<file path="src/rtl/lsu_pkg.sv">
// lsu_pkg: shared definitions for mem_access_unit.
//   SZ_BYTE/SZ_HALF/SZ_WORD : access size encodings (11 is illegal)
//   state_e                 : store merge FSM states
//   BYTE_W/HALF_W           : lane widths in bits
package lsu_pkg;
    localparam logic [1:0] SZ_BYTE = 2'b00;
    localparam logic [1:0] SZ_HALF = 2'b01;
    localparam logic [1:0] SZ_WORD = 2'b10;
    localparam int BYTE_W = 8;
    localparam int HALF_W = 16;
    typedef enum logic {IDLE, MERGE} state_e;
endpackage

</file>
<file path="src/rtl/mem_access_unit_if.sv">
// mem_access_unit_if: pipeline/data-memory bus of the load-store unit.
//   master : drives mem_read, mem_write, addr, st_data, size, ld_unsigned, dm_rdata
//   slave  : drives dm_we, dm_addr, dm_wdata, ld_data, stall, align_err, err_count
interface mem_access_unit_if #(
    parameter int WIDTH = 32,
    parameter int ADDR  = 32,
    parameter int CNT_W = 8
);
    logic             mem_read;
    logic             mem_write;
    logic [ADDR-1:0]  addr;
    logic [WIDTH-1:0] st_data;
    logic [1:0]       size;
    logic             ld_unsigned;
    logic [WIDTH-1:0] dm_rdata;
    logic             dm_we;
    logic [ADDR-1:0]  dm_addr;
    logic [WIDTH-1:0] dm_wdata;
    logic [WIDTH-1:0] ld_data;
    logic             stall;
    logic             align_err;
    logic [CNT_W-1:0] err_count;
    modport master (
        output mem_read, mem_write, addr, st_data, size, ld_unsigned, dm_rdata,
        input  dm_we, dm_addr, dm_wdata, ld_data, stall, align_err, err_count
    );
    modport slave (
        input  mem_read, mem_write, addr, st_data, size, ld_unsigned, dm_rdata,
        output dm_we, dm_addr, dm_wdata, ld_data, stall, align_err, err_count
    );
endinterface

</file>
<file path="src/rtl/lsu_load_align.sv">
// lsu_load_align: picks the addressed byte/half lane of a memory word and extends it.
//   rdata_i : raw memory word
//   off_i   : byte offset addr[1:0]
//   size_i  : access size encoding
//   uns_i   : 1 zero-extends, 0 sign-extends
//   data_o  : aligned, extended result
module lsu_load_align
    import lsu_pkg::*;
#(
    parameter int WIDTH = 32
) (
    input  logic [WIDTH-1:0] rdata_i,
    input  logic [1:0]       off_i,
    input  logic [1:0]       size_i,
    input  logic             uns_i,
    output logic [WIDTH-1:0] data_o
);
    logic [BYTE_W-1:0] b;
    logic [HALF_W-1:0] h;
    assign b = rdata_i[{off_i, 3'b000} +: BYTE_W];
    assign h = rdata_i[{off_i[1], 4'b0000} +: HALF_W];
    assign data_o = size_i == SZ_BYTE ? {{(WIDTH-BYTE_W){~uns_i & b[BYTE_W-1]}}, b} :
                    size_i == SZ_HALF ? {{(WIDTH-HALF_W){~uns_i & h[HALF_W-1]}}, h} : rdata_i;
endmodule

</file>
<file path="src/rtl/mem_access_unit.sv">
// mem_access_unit: MEM-stage load/store unit with read-modify-write sub-word stores.
//   clk, rst : clock and synchronous active-low reset
//   bus      : mem_access_unit_if.slave (pipeline request, data memory, status)
//   SUBWORD_EN defined   : byte/half accesses via a 2-cycle IDLE->MERGE store
//   SUBWORD_EN undefined : every access is a word access, no stall, no merge state
module mem_access_unit
    import lsu_pkg::*;
#(
    parameter int WIDTH = 32,
    parameter int ADDR  = 32,
    parameter int CNT_W = 8
) (
    input logic clk,
    input logic rst,
    mem_access_unit_if.slave bus
);
    logic [1:0]       sz;
    logic             merge;
    logic             access;
    logic             mis;
    logic             store;
    logic             load;
    logic             sub_st;
    logic [WIDTH-1:0] aligned;
    logic [CNT_W-1:0] cnt_q;
    logic [ADDR-1:0]  word_addr;
    assign word_addr = {2'b00, bus.addr[ADDR-1:2]};
`ifdef SUBWORD_EN
    state_e           state_q;
    logic [WIDTH-1:0] merge_q;
    logic [WIDTH-1:0] merge_d;
    logic [ADDR-1:0]  addr_q;
    assign sz    = bus.size;
    assign merge = state_q == MERGE;
    always_comb begin
        merge_d = bus.dm_rdata;
        if (sz == SZ_BYTE) merge_d[{bus.addr[1:0], 3'b000} +: BYTE_W] = bus.st_data[BYTE_W-1:0];
        else merge_d[{bus.addr[1], 4'b0000} +: HALF_W] = bus.st_data[HALF_W-1:0];
    end
    always_ff @(posedge clk) begin
        if (!rst) begin
            state_q <= IDLE;
            merge_q <= '0;
            addr_q  <= '0;
        end else if (merge) begin
            state_q <= IDLE;
        end else if (sub_st) begin
            state_q <= MERGE;
            merge_q <= merge_d;
            addr_q  <= word_addr;
        end
    end
    assign bus.stall    = rst && sub_st;
    assign bus.dm_addr  = merge ? addr_q : word_addr;
    assign bus.dm_wdata = merge ? merge_q : bus.st_data;
`else
    logic unused_size;
    assign unused_size  = ^bus.size;
    assign sz           = SZ_WORD;
    assign merge        = 1'b0;
    assign bus.stall    = 1'b0;
    assign bus.dm_addr  = word_addr;
    assign bus.dm_wdata = bus.st_data;
`endif
    // The held request is ignored while the merge write is in flight.
    assign access = (bus.mem_read || bus.mem_write) && !merge;
    assign mis    = (sz == SZ_HALF && bus.addr[0]) || (sz == SZ_WORD && bus.addr[1:0] != 2'b00) || sz == 2'b11;
    assign store  = access && !mis && bus.mem_write;
    assign load   = access && !mis && bus.mem_read && !bus.mem_write;
    assign sub_st = store && sz != SZ_WORD;
    assign bus.align_err = access && mis;
    assign bus.dm_we     = rst && (merge || (store && sz == SZ_WORD));
    always_ff @(posedge clk) begin
        if (!rst) cnt_q <= '0;
        else if (bus.align_err && !(&cnt_q)) cnt_q <= cnt_q + 1'b1;
    end
    assign bus.err_count = cnt_q;
    lsu_load_align #(.WIDTH(WIDTH)) u_align (
        .rdata_i (bus.dm_rdata),
        .off_i   (bus.addr[1:0]),
        .size_i  (sz),
        .uns_i   (bus.ld_unsigned),
        .data_o  (aligned)
    );
    assign bus.ld_data = load ? aligned : '0;
endmodule
</file>
<file path="src/flat_wrapper.sv">
// flat-port wrapper written by rule: the top's interface ports become plain ports
module mem_access_unit_flat import lsu_pkg::*;
#(
    parameter int WIDTH = 32,
    parameter int ADDR  = 32,
    parameter int CNT_W = 8
)
  (clk, rst, bus_mem_read, bus_mem_write, bus_addr, bus_st_data, bus_size, bus_ld_unsigned, bus_dm_rdata, bus_dm_we, bus_dm_addr, bus_dm_wdata, bus_ld_data, bus_stall, bus_align_err, bus_err_count);
  mem_access_unit_if #(.WIDTH(WIDTH), .ADDR(ADDR), .CNT_W(CNT_W)) bus_i ();
  input logic clk;
  input logic rst;
  input wire logic [$bits(bus_i.mem_read)-1:0] bus_mem_read;
  input wire logic [$bits(bus_i.mem_write)-1:0] bus_mem_write;
  input wire logic [$bits(bus_i.addr)-1:0] bus_addr;
  input wire logic [$bits(bus_i.st_data)-1:0] bus_st_data;
  input wire logic [$bits(bus_i.size)-1:0] bus_size;
  input wire logic [$bits(bus_i.ld_unsigned)-1:0] bus_ld_unsigned;
  input wire logic [$bits(bus_i.dm_rdata)-1:0] bus_dm_rdata;
  output wire logic [$bits(bus_i.dm_we)-1:0] bus_dm_we;
  output wire logic [$bits(bus_i.dm_addr)-1:0] bus_dm_addr;
  output wire logic [$bits(bus_i.dm_wdata)-1:0] bus_dm_wdata;
  output wire logic [$bits(bus_i.ld_data)-1:0] bus_ld_data;
  output wire logic [$bits(bus_i.stall)-1:0] bus_stall;
  output wire logic [$bits(bus_i.align_err)-1:0] bus_align_err;
  output wire logic [$bits(bus_i.err_count)-1:0] bus_err_count;
  assign bus_i.mem_read = bus_mem_read;
  assign bus_i.mem_write = bus_mem_write;
  assign bus_i.addr = bus_addr;
  assign bus_i.st_data = bus_st_data;
  assign bus_i.size = bus_size;
  assign bus_i.ld_unsigned = bus_ld_unsigned;
  assign bus_i.dm_rdata = bus_dm_rdata;
  assign bus_dm_we = bus_i.dm_we;
  assign bus_dm_addr = bus_i.dm_addr;
  assign bus_dm_wdata = bus_i.dm_wdata;
  assign bus_ld_data = bus_i.ld_data;
  assign bus_stall = bus_i.stall;
  assign bus_align_err = bus_i.align_err;
  assign bus_err_count = bus_i.err_count;
  mem_access_unit #(.WIDTH(WIDTH), .ADDR(ADDR), .CNT_W(CNT_W)) u_core (.clk(clk), .rst(rst), .bus(bus_i));
endmodule
</file>
<file path="config.mk">
export PLATFORM = asap7
export DESIGN_NAME = mem_access_unit_flat
export DESIGN_NICKNAME = d
export VERILOG_FILES = /design/src/rtl/lsu_pkg.sv /design/src/rtl/mem_access_unit_if.sv /design/src/rtl/lsu_load_align.sv /design/src/rtl/mem_access_unit.sv /design/src/flat_wrapper.sv
export SDC_FILE = /design/constraint.sdc
export NUM_CORES = 1
export LEC_CHECK = 0
export ABC_AREA = 1
export BUFFER_PORTS_ARGS = -buffer_cell BUFx4_ASAP7_75t_R
export CAP_MARGIN = 40
export CORE_AREA = 0.8 0.8 9.8 10
export CORNER = TC
export CTS_CLUSTER_DIAMETER = 20
export DETAILED_ROUTE_END_ITERATION = 16
export DIE_AREA = 0 0 10.6 10.8
export GPL_TIMING_DRIVEN = 0
export PLACE_DENSITY = 0.85
export SLEW_MARGIN = 30
export SYNTH_ARGS = -nofsm -noshare
export SYNTH_HDL_FRONTEND = slang
export SYNTH_HIERARCHICAL = 1
export SYNTH_MINIMUM_KEEP_SIZE = 0
export SYNTH_SLANG_ARGS = --single-unit
</file>
<file path="constraint.sdc">
# times in ps, capacitances in fF
create_clock -name clk -period 505 [get_ports clk]
set_input_delay 25.25 -clock clk [delete_from_list [all_inputs] [get_ports clk]]
set_output_delay 25.25 -clock clk [all_outputs]
set_load 2 [all_outputs]
</file>
# ---- After elaboration in Yosys (flattened, before gate mapping)
# Index checks and enable logic that the tools add are counted.
dict set report classes {
  add_sub_neg 1
  muxes 1
  reduce_logical 13
}
# operator n
set op_table {}
lappend op_table {{2-to-1 mux 32 bit} 1}
lappend op_table {{adder 8 x 1 -> 8 bit, second input constant} 1}
lappend op_table {{AND reduction 8 bit} 1}
lappend op_table {{logical AND 1 bit} 7}
lappend op_table {{zero test 1 bit} 3}
lappend op_table {{nonzero test 2 bit} 1}
lappend op_table {{logical OR 1 bit} 1}
dict set report totals {
  register_bits 8
}

# ---- Depth between registers and ports, before layout
# Gate-level depths: netlist of run 1.
dict set report depth {
  ltp_word 6
  mapped_depth 8
  depth_no_buf 7
}

# ---- Cells and area by module
# The synthesis of run 1 kept the hierarchy.
# mod instances cells_each area_per_inst_um2 seq_area_each_um2
set modules_own_cells {}
lappend modules_own_cells {lsu_load_align 1 212 21.199 0.000}
lappend modules_own_cells {mem_access_unit 1 167 16.198 2.333}

# ---- Worst setup path after synthesis of run 1
# OpenSTA, ideal clock, no wires.
dict set report synth_path {
  path_kind {register -> register}
  from {register u_core.cnt_q[4], in the netlist u_core/bus.err_count[4]}
  to {register u_core.cnt_q[0], in the netlist u_core/bus.err_count[0]}
  arrival_ps 177.2
  required_time_ps 484.6
  setup_slack_ps 307.4
  path_stages_with_launch 7
  n_path_buf 0
  period_less_slack_ps 197.6
  path_cell_list {DFFHQNx1 NOR2x2 NAND2x2 INVx3 AOI21x1 NOR2x1 NOR2x2}
}
dict set report synth_between {
  elab_chain_len 3
}
# item line_no
set synth_lines {}
lappend synth_lines {{from (decl)} mem_access_unit.sv:25} ;# logic [CNT_W-1:0] cnt_q;
lappend synth_lines {{from (signal assigned)} mem_access_unit.sv:75} ;# else if (bus.align_err && !(&cnt_q)) cnt_q <= cnt_q + 1'b1;
lappend synth_lines {{AND reduction 8 bit} mem_access_unit.sv:75}
lappend synth_lines {{zero test 1 bit} mem_access_unit.sv:75}
lappend synth_lines {{logical AND 1 bit} mem_access_unit.sv:75}
# No other way between the ends.
# A chain may end at the register's enable or synchronous reset.

# ---- Final worst setup path of run 1
dict set report layout_path {
  from {input bus_addr[0]}
  to {output bus_ld_data[10]}
}
dict set report layout_between {
  elab_chain_len 6
}
# item line_no
set layout_lines {}
lappend layout_lines {{from (decl)} flat_wrapper.sv:14} ;# input wire logic [$bits(bus_i.addr)-1:0] bus_addr;
lappend layout_lines {{nonzero test 2 bit} mem_access_unit.sv:67} ;# assign mis = (sz == SZ_HALF && bus.addr[0]) || (sz == SZ_WORD && bus.addr[1:0] != 2'b00) || sz == 2'b11;
lappend layout_lines {{zero test 1 bit} mem_access_unit.sv:69} ;# assign load = access && !mis && bus.mem_read && !bus.mem_write;
lappend layout_lines {{logical AND 1 bit (3 in series)} mem_access_unit.sv:69}
lappend layout_lines {{2-to-1 mux 32 bit} mem_access_unit.sv:85} ;# assign bus.ld_data = load ? aligned : '0;
lappend layout_lines {{to (decl)} flat_wrapper.sv:22} ;# output wire logic [$bits(bus_i.ld_data)-1:0] bus_ld_data;
# No other way between the ends.

==> results of run 1 <==
## worst max-delay path, delay by kind of cell
| family | cells | cell delay [ps] |
|---|---|---|
| and+or+nand+nor | 3 | 84 |
| buffers and inverters | 3 | 87 |
## power groups by stage
stage          clock (mW)  combinational [mW]  sequential, mW
6_report           0.0128              0.0910          0.0203
5_1_grt            0.0138              0.0946          0.0203
4_1_cts            0.0129              0.0902          0.0203
3_5_place_dp            0              0.0900          0.0209
3_3_place_gp            0              0.0894          0.0209
2_1_floorplan           0              0.0598          0.0208
## worst paths after layout
check / startpoint / end / slack, ps / cells after the start
worst min-delay path: rst / u_core/bus.err_count[2] / 21 / 3
worst max register to register: u_core/bus.err_count[4] / u_core/bus.err_count[0] / 298 / 6
worst min register to register: u_core/bus.err_count[2] / u_core/bus.err_count[2] / 60 / 1
worst max-delay path: bus_addr[0] / bus_ld_data[10] / 281 / 6
## layout make-up
class,instances,area (um^2)
sequential,8,2.333
tap,68,1.983
multi-input combinational,243,26.05
fill,493,28.23
tie,6,0.2624
clock buffer,3,0.2187
buffer,88,7.042
inverter,38,1.881
timing repair buffer,140,14.29
## routing by layer
metal / GRT usage / vias up / routed length, um
M7: 0 / - / 0
M6: 0 / 0 / 0
M5: 0.05261 / 0 / 100
M4: 0.04352 / 137 / 106
M3: 0.2141 / 255 / 475
M2: 0.1858 / 1734 / 298
M1: - / 1435 / -
## through the flow
step | setup slack, ps | instances | total power, mW | util | hold WS [ps]
detailed placement | 282.6 | 591 | 0.1109 | 0.6543 | 59.17
finish | 280.6 | 594 | 0.1240 | 0.6570 | 21.20
global placement | 282.5 | 591 | 0.1103 | 0.6543 | 58.38
CTS | 282.2 | 594 | 0.1234 | 0.6570 | 20.21
global route | 275.1 | 594 | 0.1287 | 0.6570 | 20.65
floorplan | 307.4 | 383 | 0.08067 | - | 49.45
## cell usage in the layout, fill, tap and decap left out, types with 8 or more instances in the layout
cell type / n
AND2x2: 49
OAI21x1: 56
NAND2x1: 39
NOR2x1: 11
INVx1: 31
NOR2x2: 12
AOI21x1: 48
BUFx4: 140
BUFx2: 76
DFFHQNx1: 8
## cells by family (layout without fill, tap and decap cells)
logic type | count (synthesis) | after routing | synth area share
other | 2 | 6 | 0.002339
and+or+nand+nor | 130 | 130 | 0.3442
AOI/OAI and AO/OA | 113 | 113 | 0.3524
buffers and inverters | 126 | 269 | 0.2386
DFF | 8 | 8 | 0.06238
==> metrics.cfg, run 1 <==
[run_status]
status = completed

[power]
ir_worst_vdd_mv = 0.5554
seq_power_share = 0.164
p_clk_frac = 0.103
comb_power_share = 0.733
powerDensity_nw_per_um2 = 2294
p_int_uw = 70.54
netSwitchingFraction = 0.4307
power_leakage_nw = 54.54
switchingPower_uw = 53.41

[yosys]
synth_seq_area_share = 0.06238
netlist_top_cells_area = OAI21x1 17%, AOI21x1 15%, BUFx2 14%
yosysMostFrequentCell = BUFx2
synth_common_cells = 73 x BUFx2, 56 x OAI21x1, 49 x AND2x2, 48 x AOI21x1, 39 x NAND2x1
synthArstFlopShare = 0
synth-main-ff-cell = DFFHQNx1
synth_top_area_share = 0.1747
netlist_instances = 379
syn_area_um2 = 37.40
ys_warn_count = 34
synth_area_per_cell_um2 = 0.09868
yosysUniqueCellTypes = 31
ys_ff_latch = 8
synth_area_leader_cell = OAI21x1

[die]
rows = 34
core_um2 = 82.29
start_util = 0.4545
ios = 210
die_w_um = 10.60
dieArea_um2 = 114.5
die_h_um = 10.80

[drt]
drtIter0Drc = 32
first_pass_iters = 3
wl_per_cell_um = 1.650
num_vias = 3561
ant_nets = 0
drc = 0
via_per_inst = 5.995
drt-total-wl_um = 980

[clocking]
postCtsHoldBufs = 0
cts_buffer_depth = 2
postCtsSetupRepairBufs = 0
cts_resized = 0
cts_root_buf = BUFx2
cts_tree = built
cts_num_sinks = 8
clk_latency_ps = 38
cts_buffers = 3
htreeDepth = 1
path_clk_slew_ps = 16

[placed_design]
gp_congestion = 0.5793
placed_area_um2 = 53.84
hpwlAfterDp_um = 867.5
port_buffers = 140

[setup_path]
slowest_delay_ps = 42
critPathMaxFanout = 10
crit_path_start_kind = input pin
crit_chain = BUFx4, NOR2x2, AND3x1, BUFx3, AND2x2, BUFx4
endpoint_kind = output pin
crit_top_cell = BUFx4
cp.required_ps = 480
crit_type = in2out
slowest_stage = AND3x1
crit_arrival_ps = 199

[layout]
nNetsFinal = 631
drive_above_1_share = 0.5913
antenna-diode-count = 0
fin_area_um2 = 54.06
largest_register_ffs = 8
area_delta_synth_final_pct = 44.56

[sta]
hold_viol_final = 0
tns_ps = 0
fmax_ghz = 4.456
worst_slew_pin_slew_ps = 84.73
finClkSkew_ps = 1.777
setup_violations = 0
relSlewSlack = 0.7352
rsz0062_at_grt = no
fin_crit_sh = 0.4444
fin_crit_ps = 224.4
final_max_slew_viol_count = 0

[min_path]
min_path_type = in2reg

[job]
drv_cap = 0

[global_route]
grtUsageTotal = 0.1017
grt-ovfl-total = 0
grt_pass1_vias = 3684
grt_first_pass_wirelength_mm = 1.528
grt_max_degree = 11

Power figures use the tool's default switching activity.
==> run 2: changes to the inputs <==
--- a/config.mk
+++ b/config.mk
@@ -8,13 +8,13 @@
 export ABC_AREA = 1
 export BUFFER_PORTS_ARGS = -buffer_cell BUFx4_ASAP7_75t_R
 export CAP_MARGIN = 40
-export CORE_AREA = 0.8 0.8 9.8 10
+export CORE_AREA = 0.8 0.8 10.2 10.4
 export CORNER = TC
 export CTS_CLUSTER_DIAMETER = 20
 export DETAILED_ROUTE_END_ITERATION = 16
-export DIE_AREA = 0 0 10.6 10.8
+export DIE_AREA = 0 0 11 11.2
 export GPL_TIMING_DRIVEN = 0
-export PLACE_DENSITY = 0.85
+export PLACE_DENSITY = 0.79
 export SLEW_MARGIN = 30
 export SYNTH_ARGS = -nofsm -noshare
 export SYNTH_HDL_FRONTEND = slang
==> constraint.sdc (replaced) <==
# times in ps, capacitances in fF
create_clock -name clk -period 210 [get_ports clk]
set_input_delay 10.5 -clock clk [delete_from_list [all_inputs] [get_ports clk]]
set_output_delay 10.5 -clock clk [all_outputs]
set_load 2 [all_outputs]
==> metrics.cfg, run 2 (synthesis results as in run 1) <==
[global_route]
grt_pass1_vias = 3691  ; was 3684
grt_max_degree = 11  ; unchanged
grtUsageTotal = 0.09353  ; was 0.1017
grt-ovfl-total = 0  ; unchanged
grt_first_pass_wirelength_mm = 1.545  ; was 1.528 mm

[clocking]
cts_num_sinks = 8  ; unchanged
cts_tree = built  ; unchanged
cts_buffers = 3  ; unchanged
cts_buffer_depth = 2  ; unchanged
cts_root_buf = BUFx2  ; unchanged
clk_latency_ps = 37  ; was 38 ps
path_clk_slew_ps = 16  ; about the same
htreeDepth = 1  ; unchanged
postCtsHoldBufs = 0  ; unchanged

[setup_path]
r2r_slack_ps = 9  ; was 298 ps
crit_top_cell = NOR2x2  ; was BUFx4
slowest_delay_ps = 71  ; was 42 ps
crit_start = u_core/bus.err_count[0]  ; was bus_addr[0]
r2r_end = u_core/bus.err_count[0]  ; unchanged
crit_chain = NOR2x2, AND2x4, AOI21x1, NOR2x1, NOR2x2  ; was BUFx4, NOR2x2, AND3x1, BUFx3, AND2x2, BUFx4
critical_path.top_delay_family = simple AND/OR/NAND/NOR gates  ; was buffers and inverters
critPathMaxFanout = 5  ; was 10
slowest_stage = DFFHQNx1  ; was AND3x1
ff2ff_path_depth = 5  ; was 6
crit_arrival_ps = 228  ; was 199 ps
cp.required_ps = 237  ; was 480 ps
crit_path_start_kind = flip-flop  ; was input pin
r2r-start = u_core/bus.err_count[0]  ; was u_core/bus.err_count[4]
endpoint_kind = flip-flop  ; was output pin
crit_buf_inv = 0  ; was 3
crit_type = reg2reg  ; was in2out

[layout]
nNetsFinal = 632  ; was 631
drive_above_1_share = 0.5920  ; was 0.5913
layout_commonest_cell = BUFx4  ; unchanged
antenna-diode-count = 0  ; unchanged
finish.utilization = 0.6140  ; was 0.6570
largest_register_ffs = 8  ; unchanged
area_delta_synth_final_pct = 44.95  ; was 44.56%
layout.cells.non_filler = 597  ; was 594
final_cell_mix = 140 x BUFx4, 76 x BUFx2, 56 x OAI21x1, 49 x AND2x2, 48 x AOI21x1  ; unchanged

[drt]
via_per_inst = 5.987  ; was 5.995
num_vias = 3574  ; was 3561
drt-total-wl_um = 987  ; was 980 um
first_pass_iters = 3  ; unchanged
wl_per_cell_um = 1.653  ; was 1.650 um
drc = 0  ; unchanged
ant_nets = 0  ; unchanged
drtIter0Drc = 19  ; was 32

[run_status]
status = completed  ; unchanged

[sta]
fin_crit_sh = 0.9555
final_max_slew_viol_count = 0  ; unchanged
hold_viol_final = 0  ; unchanged
fin_crit_ps = 200.7
rsz0062_at_grt = no  ; unchanged
finClkSkew_ps = 1.598  ; was 1.777 ps
fmax_ghz = 4.984
worst_slew_pin_slew_ps = 84.11  ; was 84.73 ps
relSlewSlack = 0.7371  ; was 0.7352
setup_violations = 0  ; unchanged

[die]
start_util = 0.4236  ; was 0.4545
die_w_um = 11  ; was 10.60 um
rows = 35  ; was 34
core_um2 = 88.28  ; was 82.29 um^2
ios = 210  ; unchanged
die_h_um = 11.20  ; was 10.80 um
dieArea_um2 = 123.2  ; was 114.5 um^2

[placed_design]
hpwlAfterDp_um = 879.9  ; was 867.5 um
dp.cells = 593  ; was 591
port_buffers = 140  ; unchanged
gp_congestion = 0.5471  ; was 0.5793

[power]
power_leakage_nw = 54.74  ; was 54.54 nW
ir_worst_vdd_mv = 1.226  ; was 0.5554 mV
powerDensity_nw_per_um2 = 5488  ; was 2294 nW/um^2

[min_path]
hold_depth = 3  ; unchanged
holdPathEnd = u_core/bus.err_count[2]  ; unchanged
hp-start = rst  ; unchanged
min_path_type = in2reg  ; unchanged

[job]
drv_cap = 0  ; unchanged

[run 2: worst reg2reg max path: stages (launching register included)]
cell and delay (ps):
DFFHQNx1 71, NOR2x2 31, AND2x4 33, AOI21x1 23
NOR2x1 21, NOR2x2 12
[run 2: worst max-delay path by stage]
stage | endpoint | slack (ps) | cells past startpoint
after floorplan | u_core/bus.err_count[0] | 12 | 6
after global placement | u_core/bus.err_count[0] | 4 | 6
after detailed placement | u_core/bus.err_count[0] | -0.7 | 6
after CTS | u_core/bus.err_count[0] | 3 | 6
after global routing | u_core/bus.err_count[0] | 3 | 5
final | u_core/bus.err_count[0] | 9 | 5
[run 2: power breakdown]
part | internal [mW] | total (mW) | switching (mW)
registers | 0.0470 | 0.0488 | 0.00186
logic | 0.108 | 0.219 | 0.111
clock network | 0.0146 | 0.0299 | 0.0153
total | 0.170 | 0.297 | 0.128
[run 2: stage by stage]
step / power, mW / instance area [um^2] / TNS [ps] / hold WS (ps) / setup WS [ps]
6_report: 0.2975 / 54.21 / 0 / 7.089 / 9.349
5_1_grt: 0.3087 / 54.21 / 0 / 7.145 / 3.329
4_1_cts: 0.2962 / 54.12 / 0 / 5.941 / 2.775
3_5_place_dp: 0.2668 / 53.90 / -0.7021 / 48.21 / -0.7021
3_3_place_gp: 0.2653 / 53.90 / 0 / 48.38 / 3.752
2_1_floorplan: 0.1940 / 37.57 / 0 / 34.70 / 12.43
[run 2: final cells by class]
type,instances,area (um^2)
plain buffers,88,7.042
clock buffers,3,0.2187
fillers,508,34.07
inverters,38,1.881
multi-input cells,243,26.05
flip-flops and latches,8,2.333
well taps,70,2.041
tie cells,6,0.2624
repair buffers,141,14.38
[run 2: repair_timing]
| action | in CTS | in global routing |
|---|---|---|
| setup buffers | 0 | 1 |
| resized for setup | 0 | 0 |
| setup endpoints to repair | 0 | 1 |
[run 2: layer usage]
metal / vias up / GRT usage / wire length, um
M1: 1437 / - / -
M4: 125 / 0.03349 / 97
M6: 0 / 0 / 0
M3: 274 / 0.1945 / 466
M5: 0 / 0.04479 / 88
M7: - / 0 / 0
M2: 1738 / 0.1820 / 335
==> run 3: changes to the inputs <==
--- a/config.mk
+++ b/config.mk
@@ -5,16 +5,15 @@
 export SDC_FILE = /design/constraint.sdc
 export NUM_CORES = 1
 export LEC_CHECK = 0
-export ABC_AREA = 1
 export BUFFER_PORTS_ARGS = -buffer_cell BUFx4_ASAP7_75t_R
 export CAP_MARGIN = 40
-export CORE_AREA = 0.8 0.8 10.2 10.4
+export CORE_AREA = 0.8 0.8 9.3 9.5
 export CORNER = TC
 export CTS_CLUSTER_DIAMETER = 20
 export DETAILED_ROUTE_END_ITERATION = 16
-export DIE_AREA = 0 0 11 11.2
+export DIE_AREA = 0 0 10.1 10.3
 export GPL_TIMING_DRIVEN = 0
-export PLACE_DENSITY = 0.79
+export PLACE_DENSITY = 0.8
 export SLEW_MARGIN = 30
 export SYNTH_ARGS = -nofsm -noshare
 export SYNTH_HDL_FRONTEND = slang
==> metrics.cfg, run 3 <==
[run_status]
status = completed  ; unchanged

[layout]
layout_commonest_cell = BUFx4  ; unchanged
drive_above_1_share = 0.7780  ; was 0.5920
largest_register_ffs = 8  ; unchanged
nFillCells = 441  ; was 508
nNetsFinal = 533  ; was 632
layout.cells.non_filler = 492  ; was 597
final_cell_mix = 142 x BUFx4, 83 x BUFx2, 45 x AND2x2, 20 x AO221x2, 16 x AO21x1  ; was 140 x BUFx4, 76 x BUFx2, 56 x OAI21x1, 49 x AND2x2, 48 x AOI21x1
area_delta_synth_final_pct = 59.54  ; was 44.95%
antenna-diode-count = 0  ; unchanged
finish.utilization = 0.6145  ; was 0.6140

[power]
powerDensity_nw_per_um2 = 5783  ; was 5488 nW/um^2
p_int_uw = 174.4  ; was 169.7 uW
netSwitchingFraction = 0.3298  ; was 0.4296
comb_power_share = 0.700  ; was 0.735
switchingPower_uw = 85.84  ; was 127.8 uW
seq_power_share = 0.185  ; was 0.164
ir_worst_vdd_mv = 1.733  ; was 1.226 mV
p_clk_frac = 0.114  ; was 0.100
power_leakage_nw = 47.67  ; was 54.74 nW

[setup_path]
ff2ff_path_depth = 4  ; was 5
critPathMaxFanout = 7  ; was 5
r2r_end = u_core/bus.err_count[7]  ; was u_core/bus.err_count[0]
crit_path_start_kind = flip-flop  ; unchanged
crit_arrival_ps = 231  ; was 228 ps
slowest_stage = DFFHQNx1  ; unchanged
slowest_delay_ps = 52  ; was 71 ps
crit_chain = BUFx6f, OR4x1, NOR2x1, AO32x1  ; was NOR2x2, AND2x4, AOI21x1, NOR2x1, NOR2x2
endpoint_kind = flip-flop  ; unchanged
crit_buf_inv = 1  ; was 0
critical_path.top_delay_family = simple AND/OR/NAND/NOR gates  ; unchanged
r2r_slack_ps = 5  ; was 9 ps
r2r-start = u_core/bus.err_count[0]  ; unchanged
cp.required_ps = 236  ; was 237 ps
crit_type = reg2reg  ; unchanged

[sta]
fin_crit_sh = 0.9756  ; was 0.9555
fin_crit_ps = 204.9  ; was 200.7 ps
worst_slew_pin_slew_ps = 61.69  ; was 84.11 ps
hold_viol_final = 0  ; unchanged
relSlewSlack = 0.8072  ; was 0.7371
rsz0062_at_grt = yes  ; was no
finClkSkew_ps = 1.654  ; was 1.598 ps
fmax_ghz = 4.881  ; was 4.984 GHz
final_max_slew_viol_count = 0  ; unchanged
fin_ws_ps = 5.117  ; was 9.349 ps
setup_violations = 0  ; unchanged
tns_ps = 0  ; unchanged

[clocking]
cts_num_sinks = 8  ; unchanged
cts_root_buf = BUFx2  ; unchanged
clk_latency_ps = 37  ; about the same
cts_buffer_depth = 2  ; unchanged
cts_buffers = 3  ; unchanged
cts_resized = 0  ; unchanged
path_clk_slew_ps = 16  ; about the same
postCtsSetupRepairBufs = 0  ; unchanged
cts_tree = built  ; unchanged
htreeDepth = 1  ; unchanged

[die]
dieArea_um2 = 104.0  ; was 123.2 um^2
die_w_um = 10.10  ; was 11 um
start_util = 0.3851  ; was 0.4236
core_um2 = 73.25  ; was 88.28 um^2
die_h_um = 10.30  ; was 11.20 um
rows = 32  ; was 35
ios = 210  ; unchanged

[drt]
first_pass_iters = 4  ; was 3
wl_m4_um = 136  ; was 97 um
drc = 0  ; unchanged
drtIter0Drc = 104  ; was 19
drt-total-wl_um = 868  ; was 987 um
wl_per_cell_um = 1.764  ; was 1.653 um
via_per_inst = 6.537  ; was 5.987
wl_m3_um = 371  ; was 466 um
ant_nets = 0  ; unchanged
m2_length_um = 275  ; was 335 um
num_vias = 3216  ; was 3574

[yosys]
yosysMostFrequentCell = BUFx2  ; unchanged
netlist_top_cells_area = BUFx2 21%, AND2x2 14%, AO221x2 11%  ; was OAI21x1 17%, AOI21x1 15%, BUFx2 14%
yosysUniqueCellTypes = 31  ; unchanged
synth-main-ff-cell = DFFHQNx1  ; unchanged
netlist_instances = 278  ; was 379
ys_warn_count = 34  ; unchanged
synth_seq_area_share = 0.08269  ; was 0.06238
synth_area_leader_cell = BUFx2  ; was OAI21x1
synth_area_per_cell_um2 = 0.1015  ; was 0.09868 um^2
ys_ff_latch = 8  ; unchanged
synthArstFlopShare = 0  ; unchanged
syn_area_um2 = 28.21  ; was 37.40 um^2
synth_common_cells = 80 x BUFx2, 45 x AND2x2, 20 x AO221x2, 16 x AO21x1, 14 x INVx1  ; was 73 x BUFx2, 56 x OAI21x1, 49 x AND2x2, 48 x AOI21x1, 39 x NAND2x1
synth_top_area_share = 0.2067  ; was 0.1747

[placed_design]
dp.cells = 489  ; was 593
port_buffers = 142  ; was 140
gp_congestion = 0.5844  ; was 0.5471
hpwlAfterDp_um = 749.7  ; was 879.9 um
pre_cts_ws_ps = 1.983  ; was -0.7021 ps

[min_path]
min_path_type = in2reg  ; unchanged
hp-start = rst  ; unchanged
holdPathEnd = u_core/bus.err_count[7]  ; was u_core/bus.err_count[2]
hold_depth = 2  ; was 3

[global_route]
grtUsageTotal = 0.09595  ; was 0.09353
grt_pass1_vias = 3162  ; was 3691
grt_first_pass_wirelength_mm = 1.349  ; was 1.545 mm
grt_max_degree = 11  ; unchanged
grt-ovfl-total = 0  ; unchanged

[job]
drv_cap = 0  ; unchanged

## run 3: cell count changes in the layout (fill, tap and decap cells not counted), moves of 12 or more
| cell | change |
|---|---|
| AOI21x1 | -48 |
| AO221x2 | +20 |
| NAND2x1 | -38 |
| OAI21x1 | -54 |
| INVx1 | -17 |
| AO21x1 | +14 |
| NOR2x2 | -12 |
## run 3: logic make-up (layout without fill, tap and decap cells)
logic type,after synthesis,in the layout,share of synthesized area
other,2,7,0.003101
AO/OA/AOI/OAI,84,84,0.3917
buffers and inverters,101,246,0.2563
flip-flops,8,8,0.08269
AND/OR/NAND/NOR,83,83,0.2661
## run 3: power by group through the flow
stage	clock, mW	combinational (mW)	sequential, mW
3_5_place_dp	0	0.180	0.0496
6_report	0.0298	0.182	0.0482
2_1_floorplan	0	0.110	0.0495
4_1_cts	0.0300	0.180	0.0482
3_3_place_gp	0	0.179	0.0496
5_1_grt	0.0310	0.190	0.0483
## run 3: repair_timing
item | 4_1_cts | 5_1_grt
hold buffers | 0 | 0
endpoints found under the setup margin | 0 | 1
hold endpoints to repair | 0 | 0
## run 3: per-layer routing
| metal | global-route usage | share of wire | vias up |
|---|---|---|---|
| M1 | - | - | 1230 |
| M2 | 0.2065 | 0.32 | 1506 |
| M3 | 0.1730 | 0.43 | 348 |
| M4 | 0.03745 | 0.16 | 132 |
| M5 | 0.05505 | 0.097 | 0 |
| M6 | 0 | 0 | 0 |
| M7 | 0 | 0 | - |
## run 3: metrics by stage
stage / cell area (um^2) / hold slack (ps) / total power, mW
3_5_place_dp: 44.79 / 47.71 / 0.2298
4_1_cts: 45.01 / 5.971 / 0.2586
3_3_place_gp: 44.79 / 47.79 / 0.2287
2_1_floorplan: 28.43 / 17.13 / 0.1596
5_1_grt: 45.01 / 5.656 / 0.2693
6_report: 45.01 / 5.683 / 0.2603
## run 3: worst max path at each step
| stage | start | to | depth (start not counted) |
|---|---|---|---|
| after floorplan | u_core/bus.err_count[0] | u_core/bus.err_count[7] | 4 |
| after global placement | u_core/bus.err_count[0] | u_core/bus.err_count[7] | 4 |
| after detailed placement | u_core/bus.err_count[1] | u_core/bus.err_count[7] | 3 |
| after CTS | u_core/bus.err_count[1] | u_core/bus.err_count[7] | 3 |
| after global routing | u_core/bus.err_count[1] | u_core/bus.err_count[7] | 3 |
| final | u_core/bus.err_count[0] | u_core/bus.err_count[7] | 4 |
## run 3: cell type report
class	instances	area, um^2	share of cell area
multi-input combinational	167	18.56	0.4124
timing repair buffer	142	14.49	0.3220
buffer	85	6.503	0.1445
sequential	8	2.333	0.05183
tap	64	1.866	0.04146
inverter	16	0.7290	0.01620
tie	7	0.3062	0.006803
clock buffer	3	0.2187	0.004859
